$ cat config.mk
export PLATFORM = asap7
export DESIGN_NAME = instruction_iot601x
export DESIGN_NICKNAME = d
export VERILOG_FILES = /design/src/rtl/instruction_iot601x.sv
export SDC_FILE = /design/constraint.sdc
export NUM_CORES = 1
export LEC_CHECK = 0
export BUFFER_PORTS_ARGS = -buffer_cell BUFx2_ASAP7_75t_R
export CAP_MARGIN = 15
export CELL_PAD_IN_SITES_DETAIL_PLACEMENT = 0
export CELL_PAD_IN_SITES_GLOBAL_PLACEMENT = 1
export CORE_ASPECT_RATIO = 1.4
export CORE_MARGIN = 0.5
export CORE_UTILIZATION = 35
export CORNER = BC
export CTS_BUF_LIST = BUFx4_ASAP7_75t_R
export DETAILED_ROUTE_END_ITERATION = 8
export PLACE_DENSITY_LB_ADDON = 0.25
export SETUP_SLACK_MARGIN = 2.0
export SLEW_MARGIN = 15
export SYNTH_ARGS = -nofsm -noshare
export SYNTH_HDL_FRONTEND = slang
export SYNTH_SLANG_ARGS = --single-unit
$ cat constraint.sdc
# times in ps, capacitances in fF
create_clock -name CLK -period 395 [get_ports CLK]
set_input_delay 39.5 -clock CLK [delete_from_list [all_inputs] [get_ports CLK]]
set_output_delay 39.5 -clock CLK [all_outputs]
set_load 0.5 [all_outputs]
$ cat src/rtl/instruction_iot601x.sv
// Paper-tape reader IOT 601x: UART 8N1 receiver feeding a 4-byte FIFO,
// decoded against the CPU sequencer phases to produce skip, AC-OR and done.
module instruction_iot601x #(
  parameter int CLKS_PER_BIT = 104
) (
  input  logic        CLK,
  input  logic        RESET,
  input  logic        clear,
  input  logic        EN,
  input  logic [2:0]  IR,
  input  logic        ck1,
  input  logic        ck2,
  input  logic        ck3,
  input  logic        ck4,
  input  logic        ck5,
  input  logic        ck6,
  input  logic        stb1,
  input  logic        stb2,
  input  logic        stb3,
  input  logic        stb4,
  input  logic        stb5,
  input  logic        stb6,
  input  logic        rx,
  output logic        done,
  output logic        pc_ck,
  output logic        rot2ac,
  output logic        ac_ck,
  output logic [11:0] ACRDR,
  output logic        irq,
  output logic        overrun
);

  localparam logic [11:0] HALF_M1 = 12'(CLKS_PER_BIT / 2 - 1);
  localparam logic [11:0] BIT_M1  = 12'(CLKS_PER_BIT - 1);

  typedef enum logic [1:0] {IDLE, START, DATA, STOP} rx_state_t;

  // Synchronizer stages plus one history flop for falling-edge detection
  logic       rx_s1_q, rx_s1_d, rx_s2_q, rx_s2_d, rx_s3_q, rx_s3_d;
  rx_state_t  state_q, state_d;
  logic [11:0] baud_q, baud_d;
  logic [2:0] bit_q, bit_d;
  logic [7:0] shift_q, shift_d;
  logic       push_q, push_d;

  logic [7:0] fifo_mem_q [4];
  logic [7:0] fifo_mem_d [4];
  logic [1:0] wr_ptr_q, wr_ptr_d, rd_ptr_q, rd_ptr_d;
  logic [2:0] count_q, count_d;
  logic       ie_q, ie_d, ovr_q, ovr_d;

  logic       flag, full, pop, push_ok, rpe;
  logic [7:0] head;
  logic       unused_inputs;

  // Receiver next-state: start is re-checked at mid-bit to reject glitches
  always_comb begin
    rx_s1_d = rx;
    rx_s2_d = rx_s1_q;
    rx_s3_d = rx_s2_q;
    state_d = state_q;
    baud_d  = baud_q;
    bit_d   = bit_q;
    shift_d = shift_q;
    push_d  = 1'b0;
    case (state_q)
      IDLE: begin
        baud_d = '0;
        bit_d  = '0;
        if (!rx_s2_q && rx_s3_q) state_d = START;
      end
      START: begin
        if (baud_q == HALF_M1) begin
          baud_d  = '0;
          state_d = rx_s2_q ? IDLE : DATA;
        end else begin
          baud_d = baud_q + 12'd1;
        end
      end
      DATA: begin
        if (baud_q == BIT_M1) begin
          baud_d  = '0;
          shift_d = {rx_s2_q, shift_q[7:1]};
          bit_d   = bit_q + 3'd1;
          if (bit_q == 3'd7) state_d = STOP;
        end else begin
          baud_d = baud_q + 12'd1;
        end
      end
      default: begin
        if (baud_q == BIT_M1) begin
          baud_d  = '0;
          push_d  = rx_s2_q;
          state_d = IDLE;
        end else begin
          baud_d = baud_q + 12'd1;
        end
      end
    endcase
  end

  assign flag    = (count_q != 3'd0);
  assign full    = (count_q == 3'd4);
  assign head    = fifo_mem_q[rd_ptr_q];
  assign pop     = stb3 & EN & (IR[1] | IR[2]) & flag;
  // A pop in the same cycle frees the slot, so a push into a full FIFO still lands
  assign push_ok = push_q & (~full | pop);
  assign rpe     = stb1 & EN & (IR == 3'b000);

  // FIFO, interrupt enable and overrun next-state; clear overrides any push
  always_comb begin
    fifo_mem_d = fifo_mem_q;
    wr_ptr_d   = wr_ptr_q;
    rd_ptr_d   = rd_ptr_q;
    count_d    = count_q;
    ie_d       = ie_q;
    ovr_d      = ovr_q;
    if (clear) begin
      wr_ptr_d = '0;
      rd_ptr_d = '0;
      count_d  = '0;
      ie_d     = 1'b0;
      ovr_d    = 1'b0;
    end else begin
      if (push_ok) begin
        fifo_mem_d[wr_ptr_q] = shift_q;
        wr_ptr_d = wr_ptr_q + 2'd1;
      end
      if (pop) rd_ptr_d = rd_ptr_q + 2'd1;
      count_d = count_q + 3'(push_ok) - 3'(pop);
      if (push_q && full && !pop) ovr_d = 1'b1;
      if (rpe) ie_d = 1'b1;
    end
  end

  // All state registers; reset returns line-idle synchronizer and empty FIFO
  always_ff @(posedge CLK or posedge RESET) begin
    if (RESET) begin
      rx_s1_q    <= 1'b1;
      rx_s2_q    <= 1'b1;
      rx_s3_q    <= 1'b1;
      state_q    <= IDLE;
      baud_q     <= '0;
      bit_q      <= '0;
      shift_q    <= '0;
      push_q     <= 1'b0;
      fifo_mem_q <= '{default: '0};
      wr_ptr_q   <= '0;
      rd_ptr_q   <= '0;
      count_q    <= '0;
      ie_q       <= 1'b0;
      ovr_q      <= 1'b0;
    end else begin
      rx_s1_q    <= rx_s1_d;
      rx_s2_q    <= rx_s2_d;
      rx_s3_q    <= rx_s3_d;
      state_q    <= state_d;
      baud_q     <= baud_d;
      bit_q      <= bit_d;
      shift_q    <= shift_d;
      push_q     <= push_d;
      fifo_mem_q <= fifo_mem_d;
      wr_ptr_q   <= wr_ptr_d;
      rd_ptr_q   <= rd_ptr_d;
      count_q    <= count_d;
      ie_q       <= ie_d;
      ovr_q      <= ovr_d;
    end
  end

  // CPU-side outputs are forced low while RESET is held
  assign done    = ~RESET & ck4 & EN;
  assign pc_ck   = ~RESET & stb1 & EN & IR[0] & flag;
  assign rot2ac  = ~RESET & ck2 & EN & IR[1];
  assign ac_ck   = ~RESET & stb2 & EN & IR[1];
  assign ACRDR   = (~RESET & ck2 & EN & IR[1] & flag) ? {4'b0000, head} : 12'd0;
  assign irq     = ~RESET & ie_q & flag;
  assign overrun = ~RESET & ovr_q;

  // Phases this instruction group never uses
  assign unused_inputs = ^{ck1, ck3, ck5, ck6, stb4, stb5, stb6};

endmodule

==> metrics.md, run 1 <==
| Metric | Value |
|---|---|
| Worst setup path class | `reg2out` |
| Data arrival, critical path | `260 ps` |
| Width of the die | `approximately 12 µm` |
| Max-slew violations | `0` |
| Post-CTS setup buffer count | `0` |
| Yosys synthesis warning count | `1` |
| ANT nets after route | `0` |
| Worst max-slew margin expressed relative to the limit | `0.349` |
| Maximum achievable frequency | `approximately 3300 MHz` |
| Clock tree from TritonCTS | `built` |
| Min cycle time layout | `300 ps` |
| Worst path top cell family by delay | `flip-flops` |
| Leading cell types by total area after synthesis | `DFFASRHQNx1_ASAP7_75t_R, OA21x2_ASAP7_75t_R, NAND2x1_ASAP7_75t_R, OA211x2_ASAP7_75t_R, AND3x1_ASAP7_75t_R` |
| Max-cap violation count | `0` |
| Most instantiated cells after synthesis | `DFFASRHQNx1_ASAP7_75t_R, INVx1_ASAP7_75t_R, OA21x2_ASAP7_75t_R, NAND2x1_ASAP7_75t_R, AND3x1_ASAP7_75t_R` |
| Avg WL per Cell | `1.79 µm` |
| Endpoints failing setup | `0` |
| Std cell rows | `55` |
| Cell taking the most area after synthesis | `DFFASRHQNx1_ASAP7_75t_R` |
| Slew @ Worst Pin | `between 200 and 250 ps` |
| Total routing resource utilization after global routing | `0.0710` |
| Tightest Hold Check Type | `in2reg` |
| CP cell instances | `OA211x2 > OA21x2 > BUFx2` |
| Overall die height | `about 16 µm` |
| Asr flop ratio synth | `1.00` |
| Gate Count Post-Synth | `between 300 and 400` |
| Final cell count without fillers | `~590` |
| Total negative setup slack | `0 ps` |
| Most used standard cell by instance count after synthesis | `DFFASRHQNx1_ASAP7_75t_R` |
| Number of detailed-routing iterations run before antenna repair | `3` |
| Via density | `approximately 6.4` |
| Number of vias after detailed routing | `about 3800` |
| Number of register bits inferred by synthesis | `70` |
| Grt ovf | `0` |
| Via count of the first global-routing pass | `about 3500` |
| Post-detailed-placement half-perimeter wirelength | `765 µm` |
| Leakage | `between 30 and 40 nW` |
| Share of the clock period used by the worst path | `0.759` |
| Fill count | `between 800 and 900` |
| Total standard cell area after synthesis | `approximately 56 µm²` |
| Overall power after layout | `~530 µW` |
| CP max FO | `33` |
| Element type at the critical path end | `output port` |
| Largest net degree at the start of global routing | `49` |
| IO Pins | `38` |
| Critical path data required time | `around 360 ps` |
| Outcome | `finished clean` |
| PortBufs | `26` |
| Maximum vdd drop | `0.00263 V` |
| Post-route DRC violation count | `0` |
| Root Buffer | `BUFx4_ASAP7_75t_R` |
| Cell with the biggest individual delay on the critical path | `DFFASRHQNx1_ASAP7_75t_R` |
| Worst stage delay on the critical path | `118 ps` |
| Maximum level of the CTS H-tree | `3` |
| Clock input transition at the sequential cells of the worst setup and hold paths | `~18 ps` |
| Core area | `158 µm²` |
| Avg Inst Size Synth | `0.146 µm²` |
| Number of buffers between clock root and the deepest sink | `2` |
| Launching element type of the critical path | `flop` |
| Number of sinks on the clock net | `70` |
| Seq/Total Area, Yosys | `0.471` |
| Final weighted congestion in routability-driven placement | `roughly 0.53` |
| Most used flip-flop cell after synthesis | `DFFASRHQNx1_ASAP7_75t_R` |
| Area delta synth->final | `14.2%` |
| Area enclosed by the die boundary | `approximately 190 µm²` |
| CTS Buf Count | `9` |
| Hold violation total from the final report | `0` |
| Clock Latency Late Sink | `approximately 48 ps` |
| Number of different library cells in the post-synthesis netlist | `35` |
| Count of inserted antenna diode cells | `0` |
| Global-route wire length before repair | `~1700 µm` |
| Initial cell density of the core | `0.357` |
| Crit path buf inv count | `1` |
| Detailed router's first-iteration violation count | `89` |
| Unrepaired setup endpoints after global routing | `false` |
| Maximum clock skew at final layout | `~3.0 ps` |
| Post-synth top area share | `0.471` |
| Wire length reported by the detailed router | `approximately 1100 µm` |
| Proportion of layout cells with a drive suffix above 1 | `0.285` |
| Final core utilization | `0.408` |
| Cells after DPL | `570` |
| Layout net count | `about 490` |
| Pwr/cell area | `approximately 8000 nW/µm²` |
## sequential cells by signal (all words and copies together), names as in the netlist, 2 cells and up
signal	cells
bit_q	3
baud_q	12
shift_q	8
rd_ptr_q	2
fifo_mem_q	32
wr_ptr_q	2
state_q	2
count_q	3
## stage by stage
step	hold slack, ps	area, µm²	worst slack, ps
2_1_floorplan	29.5	59.5	69.2
3_3_place_gp	31.7	62.7	148
3_5_place_dp	31.4	62.7	150
4_1_cts	1.96	64.4	95.8
5_1_grt	1.29	64.4	88.1
6_report	2.89	64.4	95.4
## cells by family after synthesis
logic type / synth area share
AND/OR/NAND/NOR: 0.210
AO/OA/AOI/OAI: 0.220
XOR/XNOR: 0.0228
other: 0.00155
flip-flops: 0.471
buffers and inverters: 0.0709
adder cells (fa/ha/maj): 0.00362
## area by class of cell
cell class	count	area (µm²)	area share
Sequential cell	70	26.5	0.412
Multi-Input combinational cell	244	25.7	0.400
Tie cell	74	3.24	0.0503
Tap cell	110	3.21	0.0498
Timing Repair Buffer	30	2.22	0.0344
Inverter	44	1.94	0.0301
Clock buffer	9	0.919	0.0143
Clock inverter	7	0.583	0.00906
## final timing paths
path | start | endpoint | slack (ps) | cells after the start
worst max-delay path | rd_ptr_q[0] | ACRDR[0] | 95 | 3
worst min-delay path | clear | ovr_q | 3 | 2
worst max register to register | count_q[1] | count_q[2] | 160 | 7
worst min register to register | rx_s1_q | rx_s2_q | 31 | 1
max in group asynchronous | RESET | rx_s1_q | 283 | 3
min in group asynchronous | RESET | rd_ptr_q[1] | 7 | 2
## cells in the final DEF (no fill, tap or decap), types with 2 or more instances in the layout
cell type and count:
NAND2x1_ASAP7_75t_R 34, OR2x2_ASAP7_75t_R 2, OA21x2_ASAP7_75t_R 38, AND2x2_ASAP7_75t_R 9
AND5x1_ASAP7_75t_R 4, INVx5_ASAP7_75t_R 3, DFFASRHQNx1_ASAP7_75t_R 70, AND3x1_ASAP7_75t_R 33
TIEHIx1_ASAP7_75t_R 70, INVx2_ASAP7_75t_R 2, BUFx3_ASAP7_75t_R 2, AOI21x1_ASAP7_75t_R 22
TIELOx1_ASAP7_75t_R 4, BUFx2_ASAP7_75t_R 28, XOR2x2_ASAP7_75t_R 2, AO21x1_ASAP7_75t_R 15
NOR2x1_ASAP7_75t_R 9, NAND3x1_ASAP7_75t_R 2, OR4x1_ASAP7_75t_R 16, OAI21x1_ASAP7_75t_R 2
OA31x2_ASAP7_75t_R 2, BUFx4_ASAP7_75t_R 9, AOI211x1_ASAP7_75t_R 2, INVx1_ASAP7_75t_R 43
AND4x1_ASAP7_75t_R 3, XNOR2x2_ASAP7_75t_R 6, OR3x1_ASAP7_75t_R 8, OA211x2_ASAP7_75t_R 25
INVx3_ASAP7_75t_R 3
## power by group
group          total [mW]  switching (mW)  internal, mW
logic               0.123          0.0619        0.0614
clock network       0.174           0.108        0.0653
registers           0.229          0.0307         0.199
total               0.526           0.201         0.325
## what timing repair did
item | in CTS | in global routing
endpoints found under the setup margin | 0 | 0
hold buffers | 2 | 0
resized for setup | 0 | 0
endpoints found under the hold margin | 1 | 0
## per-layer routing
metal  up-vias  global-route usage  part of all wire  wire length [µm]
M7           -                   0                 0                 0
M6           0                   0                 0                 0
M5           0              0.0205             0.020                21
M4          23              0.0181             0.053                56
M3         133               0.154              0.56               589
M2        2165               0.152              0.37               385
M1        1436                   -                 -                 -
Note: power is estimated with default switching activity, not from simulation.
==> run 2: changes to the inputs <==
==> constraint.sdc (replaced) <==
# times in ps, capacitances in fF
create_clock -name CLK -period 260 [get_ports CLK]
set_input_delay 26 -clock CLK [delete_from_list [all_inputs] [get_ports CLK]]
set_output_delay 26 -clock CLK [all_outputs]
set_load 0.5 [all_outputs]
==> run 2 against run 1 <==
Effect of this change:
- sequential power is 48% higher
- clock power is 44% higher
- register-to-register slack worse by 120 ps
- largest cell class unchanged
- worst setup slack worse by 74 ps
- combinational power is 62% higher
- routed wire length is 1.1% lower
- clock skew is 0.26 ps higher
- core utilization is 0.42 points higher
- clock-buffer cell count stayed put
- sequential cell count stayed put
- first-iteration DRC count is 22% higher
- non-clock buffer count is 10 higher
==> metrics.md, run 2 (synthesis results as in run 1) <==
| Metric | Value |
|---|---|
| Outcome | `finished clean` |
| Via density | `6.22` |
| Launching element type of the critical path | `flop` |
| Largest registers | `fifo_mem_q: 32 flops, baud_q: 12 flops, shift_q: 8 flops` |
| M4 wire length | `around 50 µm` |
| Endpoints failing setup | `0` |
| Largest net degree at the start of global routing | `68` |
| Total routing resource utilization after global routing | `0.0715` |
| Data arrival, critical path | `~210 ps` |
| Critical path data required time | `between 200 and 250 ps` |
| Number of vias after detailed routing | `approximately 3700` |
| Global-route wire length before repair | `roughly 1700 µm` |
| Overall power after layout | `a little under 800 µW` |
| Tightest Hold Check Type | `in2async` |
| Final core utilization | `0.412` |
| Maximum vdd drop | `0.00479 V` |
| Worst setup path class | `reg2out` |
| Share of the clock period used by the worst path | `0.917` |
| Fin Hold WS | `~2.6 ps` |
| Post-cts sizing count | `0` |
| Proportion of layout cells with a drive suffix above 1 | `0.298` |
| M4 track demand over resource | `0.0142` |
| Overall die height | `~16 µm` |
| Width of the die | `around 12 µm` |
| Area enclosed by the die boundary | `around 190 µm²` |
| Core area | `158 µm²` |
| Slew @ Worst Pin | `about 190 ps` |
| Post-CTS setup buffer count | `0` |
| Element type at the critical path end | `output port` |
| Min cycle time layout | `~240 ps` |
| ANT nets after route | `0` |
| Maximum achievable frequency | `roughly 4200 MHz` |
| Leakage | `roughly 35 nW` |
| Final worst-path setup slack | `around 22 ps` |
| Detailed router's first-iteration violation count | `109` |
| Hold violation total from the final report | `0` |
| CP max FO | `8` |
| Most congested layer reported by global routing | `M2` |
| Number of sinks on the clock net | `70` |
| Grt ovf | `0` |
| Post-detailed-placement half-perimeter wirelength | `roughly 750 µm` |
| Count of inserted antenna diode cells | `0` |
| CTS Buf Count | `9` |
| Final weighted congestion in routability-driven placement | `0.526` |
| Std cell rows | `55` |
| Largest register by flop count | `fifo_mem_q` |
| Number of buffers between clock root and the deepest sink | `2` |
| Area delta synth->final | `15.4%` |
| Grt M2 use | `0.159` |
| Total cell area at the placement stage | `63.0 µm²` |
| Largest register FFs | `32` |
| Clock tree from TritonCTS | `built` |
| Top library cells by usage in the layout, fill and taps aside | `DFFASRHQNx1_ASAP7_75t_R, TIEHIx1_ASAP7_75t_R, INVx1_ASAP7_75t_R` |
| Pwr/cell area | `12100 nW/µm²` |
| Initial cell density of the core | `0.357` |
| Area of all placed cells without fillers | `around 65 µm²` |
| Placement Setup Slack | `40.1 ps` |
| Avg WL per Cell | `1.74 µm` |
| M3 GRT Util | `0.151` |
| Worst max-slew margin expressed relative to the limit | `0.399` |
| Clock Latency Late Sink | `48 ps` |
| Number of detailed-routing iterations run before antenna repair | `4` |
| PortBufs | `26` |
| Maximum clock skew at final layout | `roughly 3.2 ps` |
| Root Buffer | `BUFx4_ASAP7_75t_R` |
| Layout net count | `504` |
| Via count of the first global-routing pass | `roughly 3600` |
| Detailed-routing wirelength on M2 | `about 410 µm` |
| Max-cap violation count | `0` |
| Cells after DPL | `573` |
| Wire length reported by the detailed router | `between 1000 and 1500 µm` |
| Maximum level of the CTS H-tree | `3` |
| Routed M3 length | `around 560 µm` |
| Final cell count without fillers | `a little under 600` |
| Total negative setup slack | `0 ps` |
| Clock input transition at the sequential cells of the worst setup and hold paths | `between 15 and 20 ps` |
| IO Pins | `38` |
| Max-slew violations | `0` |
| Post-route DRC violation count | `0` |
| Unrepaired setup endpoints after global routing | `false` |
-- run 2: changes by cell type in the layout (fill, tap and decap cells not counted), sizes merged --
| cell | delta |
|---|---|
| BUF | +10 |
| INV | -1 |
-- run 2: final cells by class --
class,instances,area (µm²)
tie cells,74,3.24
multi-input cells,244,25.7
inverters,44,1.94
flip-flops and latches,70,26.5
clock buffers,9,0.919
fillers,836,92.9
well taps,110,3.21
clock inverters,6,0.467
repair buffers,40,2.99
-- run 2: what timing repair did --
item	4_1_cts	5_1_grt
hold buffers	9	0
hold endpoints to repair	9	0
endpoints found under the setup margin	0	0
-- run 2: metal layers --
metal / vias to the layer above / part of all wire
M1: 1455 / -
M2: 2112 / 0.39
M3: 122 / 0.54
M4: 23 / 0.048
M5: 0 / 0.020
M6: 0 / 0
M7: - / 0
-- run 2: critical path: stages (launching register included) --
cell and delay [ps]:
DFFASRHQNx1_ASAP7_75t_R 62, NAND3x1_ASAP7_75t_R 26, AND4x1_ASAP7_75t_R 42, OA21x2_ASAP7_75t_R 21, BUFx2_ASAP7_75t_R 12
-- run 2: final timing paths --
| check | cells after the start | end | slack (ps) | startpoint |
|---|---|---|---|---|
| worst max-delay path | 4 | ACRDR[1] | 22 | count_q[2] |
| worst min-delay path | 4 | rd_ptr_q[0] | 3 | RESET |
| worst max register to register | 7 | count_q[2] | 40 | count_q[2] |
| worst min register to register | 1 | rx_s2_q | 31 | rx_s1_q |
| max in group asynchronous | 5 | rx_s1_q | 125 | RESET |
| min in group CLK | 4 | ie_q | 7 | IR[2] |
-- run 2: power breakdown --
part	switching [mW]	leakage [nW]	total (mW)	internal, mW
registers	0.0366	7.66	0.339	0.302
clock network	0.156	1.01	0.251	0.0949
logic	0.105	26.0	0.199	0.0949
total	0.297	34.7	0.789	0.492
==> run 3: changes to the inputs <==
--- a/config.mk
+++ b/config.mk
@@ -9,7 +9,6 @@
 export CAP_MARGIN = 15
 export CELL_PAD_IN_SITES_DETAIL_PLACEMENT = 0
 export CELL_PAD_IN_SITES_GLOBAL_PLACEMENT = 1
-export CORE_ASPECT_RATIO = 1.4
 export CORE_MARGIN = 0.5
 export CORE_UTILIZATION = 35
 export CORNER = BC
==> run 3 against run 2 <==
Effect of this change:
- total power grew 1.2%
- clock-buffer cell count grew 4
- highest routed layer unchanged
- largest cell class unchanged
- worst setup slack gained 3.6 ps
- register-to-register slack gained 4 ps
- global-route usage shrank 0.32 points
==> metrics.md, run 3 (synthesis results as in run 1) <==
| Metric | Value |
|---|---|
| Slew @ Worst Pin | `between 150 and 200 ps` |
| Post-CTS setup buffer count | `0` |
| Min cycle time layout | `235 ps` |
| Avg WL per Cell | `approximately 1.8 µm` |
| Critical path data required time | `approximately 230 ps` |
| Internal power contribution | `between 500 and 600 µW` |
| Via density | `6.54` |
| Worst max-slew margin expressed relative to the limit | `0.449` |
| Crit Reg-Reg Endpoint | `count_q[2]` |
| Clock input transition at the sequential cells of the worst setup and hold paths | `16 ps` |
| Std cell rows | `46` |
| Register-to-register path setup slack | `45 ps` |
| Core area | `157 µm²` |
| Unrepaired setup endpoints after global routing | `false` |
| CP cell instances | `NAND3x1 > AND4x1 > OA21x2 > BUFx2` |
| Maximum clock skew at final layout | `roughly 2.7 ps` |
| Grt ovf | `0` |
| Register-to-Register Path Depth | `7` |
| Detailed router's first-iteration violation count | `120` |
| IO Pins | `38` |
| Area delta synth->final | `14.2%` |
| Wire length reported by the detailed router | `between 1000 and 1500 µm` |
| Top library cells by usage in the layout, fill and taps aside | `DFFASRHQNx1_ASAP7_75t_R, TIEHIx1_ASAP7_75t_R, INVx1_ASAP7_75t_R` |
| Final weighted congestion in routability-driven placement | `0.533` |
| Post-cts sizing count | `0` |
| Clock Latency Late Sink | `between 40 and 50 ps` |
| Area enclosed by the die boundary | `approximately 190 µm²` |
| Cell with the biggest individual delay on the critical path | `DFFASRHQNx1_ASAP7_75t_R` |
| CP max FO | `8` |
| Max-slew violations | `0` |
| Endpoints failing setup | `0` |
| Largest registers | `fifo_mem_q: 32 flops, baud_q: 12 flops, shift_q: 8 flops` |
| Number of buffers between clock root and the deepest sink | `2` |
| CP endpoint | `ACRDR[1]` |
| Count of inserted antenna diode cells | `0` |
| Startpoint of the worst setup timing path | `count_q[0]` |
| Leakage | `34.6 nW` |
| Total routing resource utilization after global routing | `0.0683` |
| Worst setup path class | `reg2out` |
| Logic gate share of total power | `0.258` |
| Outcome | `finished clean` |
| Power spent charging and discharging nets | `between 200 and 300 µW` |
| PortBufs | `26` |
| Worst stage delay on the critical path | `around 55 ps` |
| Pwr/cell area | `around 12000 nW/µm²` |
| Root Buffer | `BUFx4_ASAP7_75t_R` |
| Maximum achievable frequency | `4260 MHz` |
| Clock share of power | `0.321` |
| Post-detailed-placement half-perimeter wirelength | `approximately 710 µm` |
| Width of the die | `around 14 µm` |
| Number of sinks on the clock net | `70` |
| Maximum vdd drop | `about 0.0028 V` |
| Share of the clock period used by the worst path | `0.903` |
| Layout net count | `501` |
| Proportion of layout cells with a drive suffix above 1 | `0.293` |
| Switching part of the total power | `0.348` |
| Fill count | `slightly above 800` |
| Number of stages on the worst setup path | `4` |
| Final core utilization | `0.410` |
| Number of vias after detailed routing | `~3800` |
| Maximum level of the CTS H-tree | `3` |
| Cells on Worst Hold Path | `4` |
| Element type at the critical path end | `output port` |
| Overall die height | `13.7 µm` |
| Post-route DRC violation count | `0` |
| Largest register FFs | `32` |
| ANT nets after route | `0` |
| Largest net degree at the start of global routing | `approximately 70` |
| Data arrival, critical path | `about 210 ps` |
| Number of detailed-routing iterations run before antenna repair | `3` |
| Global-route wire length before repair | `about 1600 µm` |
| Sequential standard cell area | `~27 µm²` |
| Launching element type of the critical path | `flop` |
| Launching point of the worst reg2reg path | `count_q[0]` |
| CTS Buf Count | `9` |
| Via count of the first global-routing pass | `~3400` |
| Clock tree from TritonCTS | `built` |
| Initial cell density of the core | `0.359` |
| Max-cap violation count | `0` |
| Total negative setup slack | `0 ps` |
| Worst path top cell family by delay | `simple AND/OR/NAND/NOR gates` |
| Sequential Power Share | `0.421` |
| Hold violation total from the final report | `0` |
| Largest register by flop count | `fifo_mem_q` |
| Combined area of the multi-input logic cells | `between 20 and 30 µm²` |
| Crit path buf inv count | `1` |
| Tightest Hold Check Type | `in2reg` |
==> run 3: cell count changes in the layout (fill, tap and decap cells not counted) <==
cell and delta:
INVx5_ASAP7_75t_R -2, BUFx4_ASAP7_75t_R +4, BUFx2_ASAP7_75t_R -3, INVx2_ASAP7_75t_R -1
INVx4_ASAP7_75t_R -1
==> run 3: through the flow <==
step | setup slack (ps) | hold slack, ps | instance area, µm² | cells | power [mW]
after floorplan | 42.8 | 16.0 | 59.5 | 459 | 0.532
after global placement | 45.9 | 27.0 | 62.5 | 555 | 0.546
after detailed placement | 46.0 | 27.1 | 62.5 | 555 | 0.547
after CTS | 23.0 | 0.217 | 64.3 | 575 | 0.804
after global routing | 16.8 | 5.36 | 64.4 | 576 | 0.829
final | 25.3 | 8.59 | 64.4 | 576 | 0.798
==> run 3: cell type report <==
type                    count  area share
inverters                  44      0.0301
flip-flops and latches     70       0.412
repair buffers             37      0.0430
tie cells                  74      0.0503
multi-input cells         244       0.400
clock buffers              13      0.0206
well taps                  92      0.0417
clock inverters             2     0.00181
==> run 3: repair_timing <==
| item | in CTS | in global routing |
|---|---|---|
| setup endpoints to repair | 0 | 0 |
| hold endpoints to repair | 6 | 1 |
| hold buffers | 5 | 1 |
==> run 3: power by group through the flow <==
stage          Sequential, mW  Clock [mW]  Combinational, mW
2_1_floorplan           0.329           0              0.203
3_5_place_dp            0.343           0              0.204
4_1_cts                 0.336       0.263              0.206
6_report                0.336       0.256              0.206
5_1_grt                 0.337       0.276              0.216
3_3_place_gp            0.343           0              0.203
==> run 3: worst register-to-register path: cells and delay by family, from the launching register on <==
family                   cells  stage delay, ps
flip-flops                   1              55
XOR/XNOR                     2              48
adder cells (fa/ha/maj)      1              21
AND/OR/NAND/NOR              4              79
==> run 3: how the worst min path moves through the flow <==
stage	from	endpoint	slack, ps
detailed placement	rx	rx_s1_q	27
CTS	clear	ovr_q	0.2
global route	IR[2]	ie_q	5
floorplan	rx	rx_s1_q	16
finish	IR[2]	ie_q	9
global placement	rx	rx_s1_q	27
==> run 3: layer usage <==
layer / global-route usage / wire, µm
M7: 0 / 0
M6: 0 / 0
M3: 0.129 / 489
M2: 0.161 / 441
M4: 0.0275 / 54
M5: 0.0180 / 22
